===== config.mk =====
export PLATFORM = asap7
export DESIGN_NAME = boot_loader
export DESIGN_NICKNAME = d
export VERILOG_FILES = /design/src/rtl/boot_loader_pkg.sv /design/src/rtl/boot_loader_release_counter.sv /design/src/rtl/boot_loader.sv
export SDC_FILE = /design/constraint.sdc
export NUM_CORES = 1
export LEC_CHECK = 0
export BUFFER_PORTS_ARGS = -buffer_cell BUFx2_ASAP7_75t_R
export CAP_MARGIN = 10
export CORE_AREA = 1 1 12.6 12.8
export CORNER = BC
export DETAILED_ROUTE_END_ITERATION = 6
export DIE_AREA = 0 0 13.6 13.8
export GPL_ROUTABILITY_DRIVEN = 0
export PLACE_DENSITY = 0.9
export SLEW_MARGIN = 20
export SYNTH_ARGS = -nofsm -noshare
export SYNTH_HDL_FRONTEND = slang
export SYNTH_SLANG_ARGS = --single-unit

===== constraint.sdc =====
# times in ps, capacitances in fF
create_clock -name clock -period 352 [get_ports clock]
set_input_delay 17.6 -clock clock [delete_from_list [all_inputs] [get_ports clock]]
set_output_delay 17.6 -clock clock [all_outputs]
set_load 2 [all_outputs]

===== src/rtl/boot_loader_pkg.sv =====
// Shared definitions for the boot loader: loader states, memory geometry and
// the word-count legality check.
package boot_loader_pkg;

  localparam int WIDTH       = 16;
  localparam int DEPTH       = 8192;
  localparam int ADDR_WIDTH  = 13;
  localparam int MAX_WORDS   = DEPTH;
  localparam int COUNT_WIDTH = 14;

  typedef enum logic [3:0] {
    COUNT_LO,
    COUNT_HI,
    WORD_LO,
    WORD_HI,
    CHECK_LO,
    CHECK_HI,
    RELEASE,
    RUN,
    ERROR
  } state_t;

  function automatic logic count_is_legal(input logic [15:0] n);
    return (n != 16'd0) && (n <= 16'(MAX_WORDS));
  endfunction

endpackage


===== src/rtl/boot_loader_release_counter.sv =====
// Loadable down-counter that times how long the core stays held in reset
// after a good load.
module boot_loader_release_counter #(
  parameter int CNT_WIDTH = 16
) (
  input  logic                 clock,
  input  logic                 reset,
  input  logic                 load,
  input  logic [CNT_WIDTH-1:0] load_value,
  input  logic                 decrement,
  output logic                 last
);

  logic [CNT_WIDTH-1:0] count;

  always_ff @(posedge clock or posedge reset) begin
    if (reset) begin
      count <= '0;
    end else if (load) begin
      count <= load_value;
    end else if (decrement && (count != '0)) begin
      count <= count - 1'b1;
    end
  end

  assign last = (count <= CNT_WIDTH'(1));

endmodule


===== src/rtl/boot_loader.sv =====
// Streams a little-endian image (count, words, XOR checksum) into instruction
// RAM, then releases the core from reset once the checksum matches.
module boot_loader
  import boot_loader_pkg::*;
#(
  parameter int RELEASE_DELAY = 4
) (
  input  logic                  clock,
  input  logic                  reset,
  input  logic                  byte_valid,
  input  logic [7:0]            byte_data,
  output logic                  byte_ready,
  input  logic                  start,
  output logic                  instruction_write_enable,
  output logic [ADDR_WIDTH-1:0] instruction_write_address,
  output logic [WIDTH-1:0]      instruction_write_data,
  output logic                  core_active_low_reset,
  output logic                  load_done,
  output logic                  load_error
);

  state_t state, next_state;

  logic                   transfer;
  logic [7:0]             low_byte;
  logic [WIDTH-1:0]       rx_word;
  logic [COUNT_WIDTH-1:0] word_count;
  logic [COUNT_WIDTH-1:0] word_index;
  logic [WIDTH-1:0]       checksum;
  logic                   release_last;
  logic                   release_load;

  assign transfer     = byte_valid && byte_ready;
  assign rx_word      = {byte_data, low_byte};
  assign release_load = (state == CHECK_HI) && (next_state == RELEASE);

  always_ff @(posedge clock or posedge reset) begin
    if (reset) begin
      state <= COUNT_LO;
    end else begin
      state <= next_state;
    end
  end

  always_comb begin
    next_state = state;
    unique case (state)
      COUNT_LO: if (transfer) next_state = COUNT_HI;
      COUNT_HI: if (transfer) next_state = count_is_legal(rx_word) ? WORD_LO : ERROR;
      WORD_LO:  if (transfer) next_state = WORD_HI;
      WORD_HI:  if (transfer)
                  next_state = (word_index == word_count - 1'b1) ? CHECK_LO : WORD_LO;
      CHECK_LO: if (transfer) next_state = CHECK_HI;
      CHECK_HI: if (transfer) begin
                  if (rx_word != checksum)  next_state = ERROR;
                  else if (RELEASE_DELAY == 0) next_state = RUN;
                  else                      next_state = RELEASE;
                end
      RELEASE:  if (release_last) next_state = RUN;
      RUN:      if (start) next_state = COUNT_LO;
      ERROR:    if (start) next_state = COUNT_LO;
      default:  next_state = COUNT_LO;
    endcase
  end

  always_comb begin
    byte_ready            = 1'b0;
    core_active_low_reset = 1'b0;
    load_done             = 1'b0;
    load_error            = 1'b0;
    unique case (state)
      COUNT_LO, COUNT_HI, WORD_LO, WORD_HI, CHECK_LO, CHECK_HI: byte_ready = 1'b1;
      RUN: begin
        core_active_low_reset = 1'b1;
        load_done             = 1'b1;
      end
      ERROR:   load_error = 1'b1;
      default: byte_ready = 1'b0;
    endcase
  end

  // Low bytes are parked in one register; every *_HI state pairs it with the incoming byte.
  always_ff @(posedge clock or posedge reset) begin
    if (reset) begin
      low_byte   <= '0;
      word_count <= '0;
      word_index <= '0;
      checksum   <= '0;
    end else if (transfer) begin
      unique case (state)
        COUNT_LO, WORD_LO, CHECK_LO: low_byte <= byte_data;
        COUNT_HI: begin
          word_count <= rx_word[COUNT_WIDTH-1:0];
          word_index <= '0;
          checksum   <= '0;
        end
        WORD_HI: begin
          word_index <= word_index + 1'b1;
          checksum   <= checksum ^ rx_word;
        end
        default: ;
      endcase
    end
  end

  always_ff @(posedge clock or posedge reset) begin
    if (reset) begin
      instruction_write_enable  <= 1'b0;
      instruction_write_address <= '0;
      instruction_write_data    <= '0;
    end else begin
      instruction_write_enable <= transfer && (state == WORD_HI);
      if (transfer && (state == WORD_HI)) begin
        instruction_write_address <= word_index[ADDR_WIDTH-1:0];
        instruction_write_data    <= rx_word;
      end
    end
  end

  boot_loader_release_counter #(
    .CNT_WIDTH(16)
  ) u_release_counter (
    .clock      (clock),
    .reset      (reset),
    .load       (release_load),
    .load_value (16'(RELEASE_DELAY)),
    .decrement  (state == RELEASE),
    .last       (release_last)
  );

endmodule


# Word level (Yosys, flattened, before mapping)
# Index checks and enable logic that the tools add are counted.
op_classes:
  n_addsub: 3
  n_lt_le_gt_ge: 2
  eq_ne: 11
  mux: 19
  bitwise_logic: 1
  reduce_logical: 16
ops:
  columns: ["operator", "n"]
  rows:
  - ["$mux W4", 10]
  - ["$mux W16", 2]
  - ["$pmux W16 S2", 1]
  - ["$pmux W4 S8", 1]
  - ["$reduce_bool A16 Y1", 2]
  - ["$pmux W14 S2", 1]
  - ["$eq A4 B3 Y1 const B", 5]
  - ["$le A16 B1 Y1 const B", 1]
  - ["$le A16 B14 Y1 const B", 1]
  - ["$ne A16 B16 Y1", 1]
  - ["$sub A16 B1 Y16 const B", 1]
  - ["$xor A16 B16 Y16", 1]
  - ["$add A14 B1 Y14 const B", 1]
  - ["$eq A14 B14 Y1", 1]
  - ["$sub A14 B1 Y14 const B", 1]
  - ["$eq A4 B2 Y1 const B", 2]
  - ["$reduce_and A2 Y1", 3]
  - ["$reduce_or A6 Y1", 1]
  - ["$logic_and A1 B1 Y1", 5]
  - ["$eq A4 B1 Y1 const B", 1]
  - ["$eq A4 B4 Y1 const B", 1]
  - ["$logic_not A4 Y1", 1]
  - ["$reduce_bool A2 Y1", 2]
  - ["$mux W1", 3]
  - ["3 further kinds", 3]
word_totals:
  regBits: 102
  input_bits: 12
  output_inout_bits: 34
  word_cells: 61

# Logic depth before layout (Yosys ltp)
# Gate-level depths: netlist of the first run.
logic_depth:
  word_depth: 9
  mapped_depth: 9
  mapped_depth_nobuf: 7

# By module
# A second synthesis of the first run with hierarchy kept.
unflattened:
  hier_cells: 628
  hier_area_um2: 89.463
by_module_without_submodules:
  columns: ["module", "instances", "cells_each", "area_per_inst_um2", "seq_area_each_um2"]
  rows:
  - ["boot_loader", 1, 502, 71.938, 32.601]
  - ["boot_loader_release_counter", 1, 126, 17.525, 6.065]

# Worst setup path after synthesis of the first run
# No wires, ideal clock.
synth_timing:
  path_type: "reg-to-reg"
  startpoint: "reg word_index[0]"
  endpoint: "reg word_index[11]"
  setup_time_ps: 14.6
  t_arrival_ps: 234.3
  t_required_ps: 337.4
  path_slack_ps: 103.1
  stages_incl_launch_ff: 7
  n_path_buf: 0
  synth_period_minus_slack_ps: 248.9
  path_cell_list: "DFFASRHQNx1 > OR4x2 > OR5x1 > OR3x2 > OR3x1 > XOR2x2 > AND2x4"
synth_via:
  elab_chain_cells: 2
synth_rtl:
  columns: ["element", "line_no", "rtl"]
  rows:
  - ["start: declaration", "boot_loader.sv:28", "logic [COUNT_WIDTH-1:0] word_index;"]
  - ["start signal: assignment", "boot_loader.sv:98", "word_index <= word_index + 1'b1;"]
  - ["$add A14 B1 Y14", "boot_loader.sv:98", null]
  - ["$pmux W14 S2", "boot_loader.sv:90", "unique case (state)"]
# Every way passes these cells.
# A chain may end at the register's enable or synchronous reset.

# Worst setup path after layout of the first run
# Same ends and word-level chain as after synthesis.

==> results of run 1 <==
==> cell usage after synthesis (2+ instances only) <==
cell type / n
OAI21x1: 23
AO22x1: 3
AND4x1: 22
NAND2x1: 31
INVx1: 70
OR2x2: 11
AND5x1: 8
OR3x1: 5
BUFx2: 42
NOR2x1: 12
BUFx3: 5
XNOR2x2: 26
XOR2x2: 18
OR4x1: 5
OA211x2: 4
OR5x1: 2
AO32x1: 5
AND2x2: 17
DFFASRHQNx1: 102
AND3x1: 43
AOI21x1: 22
OA21x2: 55
NOR3x1: 6
AO21x1: 34
OR3x2: 2
AO221x1: 3
OR4x2: 4
==> report_power, final <==
part / switching [mW] / internal (mW)
clock: 0.164 / 0.0771
sequential: 0.172 / 0.568
combinational: 0.351 / 0.425
==> cells by family (layout without fill, tap and decap cells) <==
| family | Yosys count | count (layout) | share of synthesized area [%] |
|---|---|---|---|
| AND/OR/NAND/NOR | 173 | 173 | 19.4 |
| AO/OA/AOI/OAI | 155 | 155 | 19.5 |
| buffers and inverters | 118 | 160 | 7.78 |
| flip-flops | 102 | 102 | 45.0 |
| XOR/XNOR | 44 | 44 | 8.22 |
| other | 1 | 102 | 0.0510 |
==> final cells by class <==
class	count	area [sq um]	share of cell area [%]
clock buffer	9	0.919	0.950
clock inverter	7	1.09	1.13
inverter	70	3.08	3.18
multi-input combinational	372	40.4	41.8
sequential	102	38.7	40.0
tap	86	2.51	2.59
tie	102	4.46	4.62
timing repair buffer	74	5.48	5.67
==> layout by cell type (no fill, tap or decap), drive strengths merged, types with 2 or more instances in the layout <==
master and instances:
NOR2 12, AOI21 22, XOR2 18, AO221 3, XNOR2 26, OAI21 23
OR4 9, OR5 2, AO22 4, NOR3 6, AND3 44, AO32 5
DFFASRHQN 102, INV 75, AO21 34, AND4 23, BUF 83, OA21 55
AND2 18, TIEHI 102, CKINVDC 2, AND5 8, OR3 8, OR2 11
NAND2 31, OA211 4
==> worst reg2reg max path: cells and delay by family, from the launching register on <==
kind	cells	stage delay, ps
AND/OR/NAND/NOR	5	168
flip-flops	1	61
XOR/XNOR	1	26
==> per-layer routing <==
layer / up-vias / share of wire, % / wire (um)
M1: 2175 / - / -
M2: 3332 / 33 / 542
M3: 378 / 54 / 870
M4: 37 / 11 / 176
M5: 0 / 2.0 / 32
M6: 0 / 0 / 0
M7: - / 0 / 0
==> sequential cells by signal, indices dropped and copies added (netlist names), 4 cells and up <==
register / count
checksum: 16
instruction_write_data: 16
u_release_counter.count: 16
word_count: 14
word_index: 14
instruction_write_address: 13
low_byte: 8
state: 4
==> worst max path at each step <==
| stage | startpoint | endpoint | slack [ps] | depth (start not counted) |
|---|---|---|---|---|
| final | word_index[0] | word_index[11] | 86 | 6 |
| after floorplan | word_index[0] | word_index[11] | 103 | 6 |
| after detailed placement | word_index[0] | word_index[11] | 92 | 6 |
| after CTS | word_index[0] | word_index[11] | 89 | 6 |
| after global routing | word_index[0] | word_index[11] | 83 | 6 |
| after global placement | word_index[0] | word_index[11] | 95 | 6 |
==> summary.txt, run 1 <==
Status
  – Run status: finished, violations left
  – Violated checks: hold timing

Routing
  – Initial DRC count: 105
  – DRC violation count after routing: 0
  – Via Count: 5922
  – Routed Antenna Nets: 0
  – Wire length per cell: 1.97 um
  – Total iterations of the first detailed-routing run: 4
  – Post-Route WL: 1.62 mm
  – Via/cell ratio: 7.20

Power
  – Pwr/cell area: 18200 nW/um^2
  – Leak pwr: 48.7 nW
  – Overall power: 1.76 mW
  – Worst ir drop on vdd: 0.00667 V

CTS
  – Clock sinks: 102
  – Maximum buffer depth of the clock tree: 2
  – CTS tree: done
  – Hold Buf Count CTS: 21
  – Clock latency on the worst-skew pair: 51 ps
  – CTS clock-pin slew for the worst setup and hold paths: 23 ps
  – Setup Fix Bufs, Post-CTS: 0
  – Root Driver: BUFx4
  – CTS Buf Count: 9
  – Post-CTS sizing: 0
  – CTS H-tree lvls: 3

Synth
  – Top cell type's share of synthesized area: 45.0%
  – Mapped Area: 85.8 sq um
  – Async SR Flop Fraction: 100%
  – Syn. warnings: 1
  – Yosys cell types: 40
  – Synth Instances: 593
  – Sequential-to-total area share from yosys stat: 45.0%
  – Area leader, netlist: DFFASRHQNx1
  – Mapped Avg Cell Area: 0.145 sq um
  – FF+latch count, synth: 102
  – Area contributors post-synth: DFFASRHQNx1 (45%), OA21x2 (6.5%), XNOR2x2 (4.9%), AND3x1 (4.4%), BUFx2 (3.6%)
  – Ys flop type: DFFASRHQNx1

Timing
  – Max Clk Rate: 3.77 GHz
  – Fin Hold WS: -2.23 ps
  – Clock Skew: 4.51 ps
  – Final setup viols: 0
  – Hold Fails Final Rpt: 4
  – Setup TNS: 0 ps
  – Final worst path period need: 266 ps
  – Slew headroom: 42.9%
  – Setup ws final: 86.4 ps
  – Worst-Margin Slew: 183 ps
  – RSZ-0062 raised after global routing: no
  – Final slew viol count: 0
  – Tcrit/Tclk final: 75.4%

Cells and area
  – Final std cells w/o fill: 822
  – Ant. Diodes: 0
  – Final Cell Area: 96.7 sq um
  – Layout cell share with drive strength beyond 1: 31.8%
  – Syn-to-layout area delta: 12.6%
  – Final Util: 72.0%
  – Filler instances: 641
  – Nets: 743

Floorplanning
  – Floorplan row count: 43
  – Core Box Area: 134 sq um
  – Die W: 13.6 um
  – I/O pins: 46
  – Die area: 188 sq um
  – Die Ht: 13.8 um
  – Starting Density: 64.0%

Placement
  – Total placed cells including tap cells: 783
  – Placed cell areas: 93.0 sq um
  – Number of port buffers: 45
  – Pre-CTS setup slack: 92.3 ps
  – DP Wirelength: 1.15 mm

Worst setup path
  – Worst path top cell family by delay: simple AND/OR/NAND/NOR gates
  – Worst r2r src: word_index[0]
  – Largest fanout on the critical path: 7
  – Worst Reg-to-Reg Cells: 6
  – Worst EP required: 391 ps
  – R2r setup slk: 86 ps
  – Buf/Inv on CP: 0
  – Critical path arrival: 304 ps
  – Crit. End Element: register
  – CP Class: reg -> reg
  – Worst path max stage delay: 61 ps
  – Setup crit start kind: register
  – Worst path cell trace: OR4x2, OR5x1, OR3x2, OR3x1, XOR2x2, AND2x4
  – Critical path's slowest cell: DFFASRHQNx1
  – Reg-to-Reg End: word_index[11]

Global route
  – GR Overflow Total: 0
  – Largest net degree at the start of global routing: 52
  – Layer carrying the most global-route usage: M2
  – M2 Track Usage GR: 24.7%
  – First-pass GRT wire length: 2.64 mm
  – Overall Global Routing Usage: 10.8%
  – Vias in the first global route: 5535
  – GRT M4 Usage: 2.35%
  – M3 Usage GRT: 23.2%

Flow run
  – Max Cap Viol: 0

Min path
  – Hold crit path type: in -> async
Power figures use the tool's default switching activity.
==> run 2, diff against run 1 <==
Settings changed: CORE_AREA 1 1 12.6 12.8 to 1 1 13.6 13.8, DIE_AREA 0 0 13.6 13.8 to 0 0 14.6 14.8, PLACE_DENSITY 0.9 to 0.82.
Clock period 352 ps to 240 ps, I/O delays scaled along.
==> run 2 against run 1 <==
Compared with the run above:
- the flow now finishes without violations
- die area rose by 15%
- cell count rose by 4.5%
- setup slack got worse by 80 ps
- design area rose by 2.7%
- utilization fell by 9.6 points
- maximum frequency rose by 14%
- hold slack improved by 3.0 ps
- clock-buffer cell count rose by 3
- total power rose by 51%
- sequential share of layout area fell by 1.1 points
- routed wire length rose by 2.9%
- critical endpoint is now u_release_counter.count[2]
- largest cell class unchanged
==> summary.txt, run 2 (synthesized netlist as in run 1, its figures left out) <==
Timing
  – Fin Hold WS: 0.752 ps (+2.98 ps)
  – RSZ-0062 raised after global routing: no
  – Final worst path period need: 233 ps (-32.4 ps)
  – Hold Fails Final Rpt: 0 (-4)
  – Worst-Margin Slew: 164 ps (-18.3 ps)
  – Slew headroom: 48.6% (+5.7 points)
  – Clock Skew: 3.66 ps (-0.849 ps)
  – Setup TNS: 0 ps (unchanged)
  – Max Clk Rate: 4.29 GHz (+14%)
  – Final slew viol count: 0 (unchanged)
  – Tcrit/Tclk final: 97.2% (+22 points)
  – Final setup viols: 0 (unchanged)

Global route
  – GR Overflow Total: 0 (unchanged)
  – Overall Global Routing Usage: 9.75% (-1.1 points)
  – Largest net degree at the start of global routing: 103 (+98%)
  – Vias in the first global route: 5671 (+2.5%)
  – First-pass GRT wire length: 2.71 mm (+2.4%)

Power
  – Internal: 1.65 mW (+54%)
  – Sequential share of power: 38.5% (-3.6 points)
  – Leak pwr: 52.0 nW (+6.9%)
  – Combinational share of power: 47.9% (+3.7 points)
  – Worst ir drop on vdd: 0.00637 V (-4.5%)
  – Pwr/cell area: 26800 nW/um^2 (+47%)
  – Clock group share of total power: 13.6% (about the same)
  – Psw: 1.01 mW (+47%)
  – Switching share of power: 37.8% (-1.2 points)
  – Overall power: 2.66 mW (+51%)

Placement
  – DP Wirelength: 1.18 mm (+2.3%)
  – Placed cell areas: 95.7 sq um (+2.9%)
  – Number of port buffers: 45 (unchanged)

Cells and area
  – Commonest non-fill, non-tap cells in the layout: DFFASRHQNx1 (102), TIEHIx1 (102), BUFx2 (73), INVx1 (69), OA21x2 (55)
  – Filler instances: 797 (+24%)
  – Final Cell Area: 99.3 sq um (+2.7%)
  – Final Util: 62.4% (-9.6 points)
  – Nets: 772 (+3.9%)
  – Layout cell share with drive strength beyond 1: 34.4% (+2.6 points)
  – Syn-to-layout area delta: 15.6%
  – Regs by FF count: checksum x16, instruction_write_data x16, u_release_counter.count x16
  – Ant. Diodes: 0 (unchanged)
  – Register area: 38.7 sq um (unchanged)
  – Area of the multi-input gates: 40.4 sq um (unchanged)

CTS
  – Root Driver: BUFx4
  – CTS clock-pin slew for the worst setup and hold paths: 23 ps (about the same)
  – Post-CTS sizing: 0 (unchanged)
  – Hold Buf Count CTS: 26 (+24%)
  – CTS H-tree lvls: 3 (unchanged)
  – Setup Fix Bufs, Post-CTS: 0 (unchanged)
  – Clock sinks: 102 (unchanged)
  – CTS tree: done
  – CTS Buf Count: 9 (unchanged)
  – Clock latency on the worst-skew pair: 51 ps (about the same)
  – Maximum buffer depth of the clock tree: 2 (unchanged)

Routing
  – Via/cell ratio: 7.07 (-1.9%)
  – Initial DRC count: 221 (+110%)
  – Routed Antenna Nets: 0 (unchanged)
  – Post-Route WL: 1.67 mm (+2.9%)
  – Wire length per cell: 1.94 um (-1.5%)
  – Via Count: 6070 (+2.5%)
  – Total iterations of the first detailed-routing run: 4 (unchanged)
  – DRC violation count after routing: 0 (unchanged)

Worst setup path
  – Buf/Inv on CP: 0 (unchanged)
  – Worst path cell trace: XOR2x2, AND5x1, AND5x1, AND3x2, NAND2x1, NAND2x1
  – Crit. End Element: register
  – Critical path arrival: 269 ps (-35 ps)
  – Critical path's slowest cell: DFFASRHQNx1
  – Worst EP required: 276 ps (-115 ps)
  – CP Class: reg -> reg
  – Worst r2r src: checksum[11]
  – Worst path top cell family by delay: simple AND/OR/NAND/NOR gates
  – Crit. Startpoint: checksum[11]
  – Largest fanout on the critical path: 16 (+9)
  – Worst path max stage delay: 51 ps (-9 ps)
  – Setup crit start kind: register

Flow run
  – Max Cap Viol: 0 (unchanged)

Floorplanning
  – I/O pins: 46 (unchanged)
  – Core Box Area: 159 sq um (+18%)
  – Die Ht: 14.8 um (+7.2%)
  – Floorplan row count: 47 (+9.3%)
  – Die W: 14.6 um (+7.4%)
  – Starting Density: 54.0% (-10 points)
  – Die area: 216 sq um (+15%)

Status
  – Run status: finished clean

Min path
  – Hold crit path type: in -> async
==> run 2: cell count changes in the layout (fill, tap and decap cells not counted) <==
cell / change
INVx4: -1
BUFx12: +1
BUFx2: +5
BUFx3: +22
CKINVDCx5p33: -2
BUFx6f: +4
==> run 2: per-layer routing <==
metal  wire [um]  vias up  global-route usage (%)
M3           892      369                    21.1
M4           165       49                    2.49
M7             0        -                       0
M1             -     2233                       -
M5            35        0                    2.18
M6             0        0                       0
M2           575     3419                    21.5
==> run 2: worst paths after layout <==
check,endpoint,slack (ps),depth (start not counted)
max,u_release_counter.count[2],7,6
min,instruction_write_address[5],0.8,4
max reg2reg,u_release_counter.count[2],7,6
min reg2reg,instruction_write_address[0],40,1
max in group asynchronous,instruction_write_data[13],195,4
min in group clock,instruction_write_address[12],7,3
==> run 2: through the flow <==
stage	instances	setup slack, ps
2_1_floorplan	694	-3.19
3_3_place_gp	817	18.3
3_5_place_dp	817	13.2
4_1_cts	859	8.38
5_1_grt	859	2.54
6_report	859	6.83
==> run 2: area by class of cell <==
type	count	share of cell area [%]
Clock buffer	12	1.31
Clock inverter	4	0.367
Inverter	70	3.10
Multi-Input combinational cell	372	40.7
Sequential cell	102	39.0
Tap cell	94	2.76
Tie cell	102	4.49
Timing Repair Buffer	103	8.27
==> run 2: power groups by stage <==
stage	Combinational (mW)	Clock [mW]	Sequential [mW]
3_3_place_gp	1.24	0	1.04
2_1_floorplan	1.09	0	0.992
4_1_cts	1.28	0.363	1.02
3_5_place_dp	1.26	0	1.04
6_report	1.27	0.361	1.02
5_1_grt	1.33	0.383	1.04
==> run 2: worst reg2reg max path, stage delays in order, from the launching register on <==
cell,delay (ps)
DFFASRHQNx1,51
XOR2x2,29
AND5x1,30
AND5x1,27
AND3x2,27
NAND2x1,31
NAND2x1,23
==> run 3, diff against run 2 <==
Settings changed: CORE_AREA 1 1 13.6 13.8 to 1 1 12.6 12.8, DIE_AREA 0 0 14.6 14.8 to 0 0 13.6 13.8, PLACE_DENSITY 0.82 to 0.9.
Clock period 240 ps to 300 ps, I/O delays scaled along.
==> run 3 against run 2 <==
Compared with the run above:
- hold slack better by 6.3 ps
- clock-buffer cell count up 1
- sequential cell count unchanged
- combinational power down 28%
- sequential power is 15% lower
- via count is 0.68% lower
- register-to-register slack improved by 27 ps
- die area shrank 13%
- clock power shrank 20%
- non-clock buffer count is 22 lower
- clock skew hardly changed
- utilization increased by 9.8 points
==> summary.txt, run 3 (synthesized netlist as in run 1, its figures left out) <==
Worst setup path
  – CP Class: reg -> reg
  – Worst path max stage delay: 61 ps (+10 ps)
  – Largest fanout on the critical path: 7 (-9)
  – Worst EP required: 337 ps (+61 ps)
  – Crit. End Element: register
  – Worst path cell trace: OR4x2, OR5x1, OR3x2, OR3x1, XOR2x2, AND2x4
  – Buf/Inv on CP: 0 (unchanged)
  – Crit. Startpoint: word_index[0]
  – Worst r2r src: word_index[0]
  – Critical path arrival: 304 ps (+34 ps)
  – Setup crit start kind: register
  – Critical path's slowest cell: DFFASRHQNx1
  – Worst path top cell family by delay: simple AND/OR/NAND/NOR gates

Cells and area
  – Ant. Diodes: 0 (unchanged)
  – Commonest non-fill, non-tap cells in the layout: DFFASRHQNx1 (102), TIEHIx1 (102), BUFx2 (74), INVx1 (69), OA21x2 (55)
  – Final Util: 72.2% (+9.8 points)
  – Layout cell share with drive strength beyond 1: 32.3% (-2.0 points)
  – Nets: 750 (-2.8%)
  – Syn-to-layout area delta: 12.9%
  – Regs by FF count: checksum x16, instruction_write_data x16, u_release_counter.count x16

Timing
  – RSZ-0062 raised after global routing: no
  – Final worst path period need: 266 ps (+33.3 ps)
  – Final setup viols: 0 (unchanged)
  – Clock Skew: 3.62 ps (-0.0386 ps)
  – Hold Fails Final Rpt: 0 (unchanged)
  – Tcrit/Tclk final: 88.8% (-8.3 points)
  – Final slew viol count: 0 (unchanged)
  – Max Clk Rate: 3.75 GHz (-12%)
  – Setup TNS: 0 ps (unchanged)
  – Slew headroom: 50.5% (+1.9 points)
  – Worst-Margin Slew: 158 ps (-6.12 ps)
  – Fin Hold WS: 7.02 ps (+6.27 ps)

CTS
  – Maximum buffer depth of the clock tree: 2 (unchanged)
  – CTS tree: done
  – Clock latency on the worst-skew pair: 51 ps (about the same)
  – Post-CTS sizing: 0 (unchanged)
  – Root Driver: BUFx4
  – Setup Fix Bufs, Post-CTS: 0 (unchanged)
  – Hold Buf Count CTS: 24 (-7.7%)
  – CTS Buf Count: 9 (unchanged)
  – CTS clock-pin slew for the worst setup and hold paths: 20 ps (-3 ps)
  – CTS H-tree lvls: 3 (unchanged)
  – Clock sinks: 102 (unchanged)

Power
  – Worst ir drop on vdd: 0.00905 V (+42%)
  – Leak pwr: 49.4 nW (-5.2%)
  – Pwr/cell area: 21400 nW/um^2 (-20%)

Global route
  – Vias in the first global route: 5527 (-2.5%)
  – Overall Global Routing Usage: 10.9% (+1.1 points)
  – First-pass GRT wire length: 2.66 mm (-1.7%)
  – GRT M4 Usage: 2.80% (+0.31 points)
  – GR Overflow Total: 0 (unchanged)
  – Largest net degree at the start of global routing: 72 (-30%)
  – M2 Track Usage GR: 25.2% (+3.7 points)
  – M3 Usage GRT: 22.9% (+1.8 points)
  – Layer carrying the most global-route usage: M2

Routing
  – Initial DRC count: 139 (-37%)
  – Via Count: 6029 (-0.68%)
  – Via/cell ratio: 7.28 (+3.0%)
  – Routed Antenna Nets: 0 (unchanged)
  – DRC violation count after routing: 0 (unchanged)
  – Total iterations of the first detailed-routing run: 4 (unchanged)
  – Wire length per cell: 1.97 um (+1.3%)
  – Post-Route WL: 1.63 mm (-2.4%)

Floorplanning
  – Core Box Area: 134 sq um (-16%)
  – Die Ht: 13.8 um (-6.8%)
  – Die area: 188 sq um (-13%)
  – Die W: 13.6 um (-6.8%)
  – Starting Density: 64.0% (+10 points)
  – Floorplan row count: 43 (-8.5%)
  – I/O pins: 46 (unchanged)

Min path
  – Hold crit path type: in -> async

Placement
  – DP Wirelength: 1.14 mm (-2.6%)
  – Number of port buffers: 45 (unchanged)

Status
  – Run status: finished clean

Flow run
  – Max Cap Viol: 0 (unchanged)
run 3: worst paths after layout:
path	endpoint	slack, ps	depth (start not counted)
max	word_index[11]	34	6
min	u_release_counter.count[15]	7	4
max reg2reg	word_index[11]	34	6
min reg2reg	instruction_write_data[4]	39	1
max in group asynchronous	checksum[6]	194	5
min in group clock	checksum[11]	10	5
run 3: per-layer routing:
metal | vias up | wire length [um]
M1 | 2188 | -
M2 | 3347 | 546
M7 | - | 0
M6 | 0 | 0
M4 | 46 | 187
M3 | 448 | 864
M5 | 0 | 30
run 3: power by group:
part / switching (mW) / leakage [nW] / internal [mW]
clock: 0.167 / 1.28 / 0.122
sequential: 0.201 / 11.4 / 0.668
combinational: 0.414 / 36.7 / 0.502
total: 0.783 / 49.4 / 1.29
run 3: worst reg2reg max path: cells and delay by family (launching register included):
kind	cells	stage delay, ps
simple gates	5	168
flops	1	61
xor+xnor	1	26
run 3: area by class of cell:
class,instances,area (sq um)
Clock buffer,13,1.47
Tie cell,102,4.46
Timing Repair Buffer,81,6.09
Multi-Input combinational cell,372,40.4
Clock inverter,2,0.175
Sequential cell,102,38.7
Tap cell,86,2.51
Inverter,70,3.08
Fill cell,626,37.3
run 3: stage by stage:
stage / instances / setup WS, ps / area [sq um] / power, mW
final: 828 / 33.5 / 96.9 / 2.07
after CTS: 825 / 35.8 / 96.7 / 2.07
after global routing: 828 / 30.5 / 96.9 / 2.14
after global placement: 786 / 43.6 / 93.3 / 1.76
after detailed placement: 786 / 38.7 / 93.3 / 1.78
after floorplan: 694 / 51.1 / 90.3 / 1.67
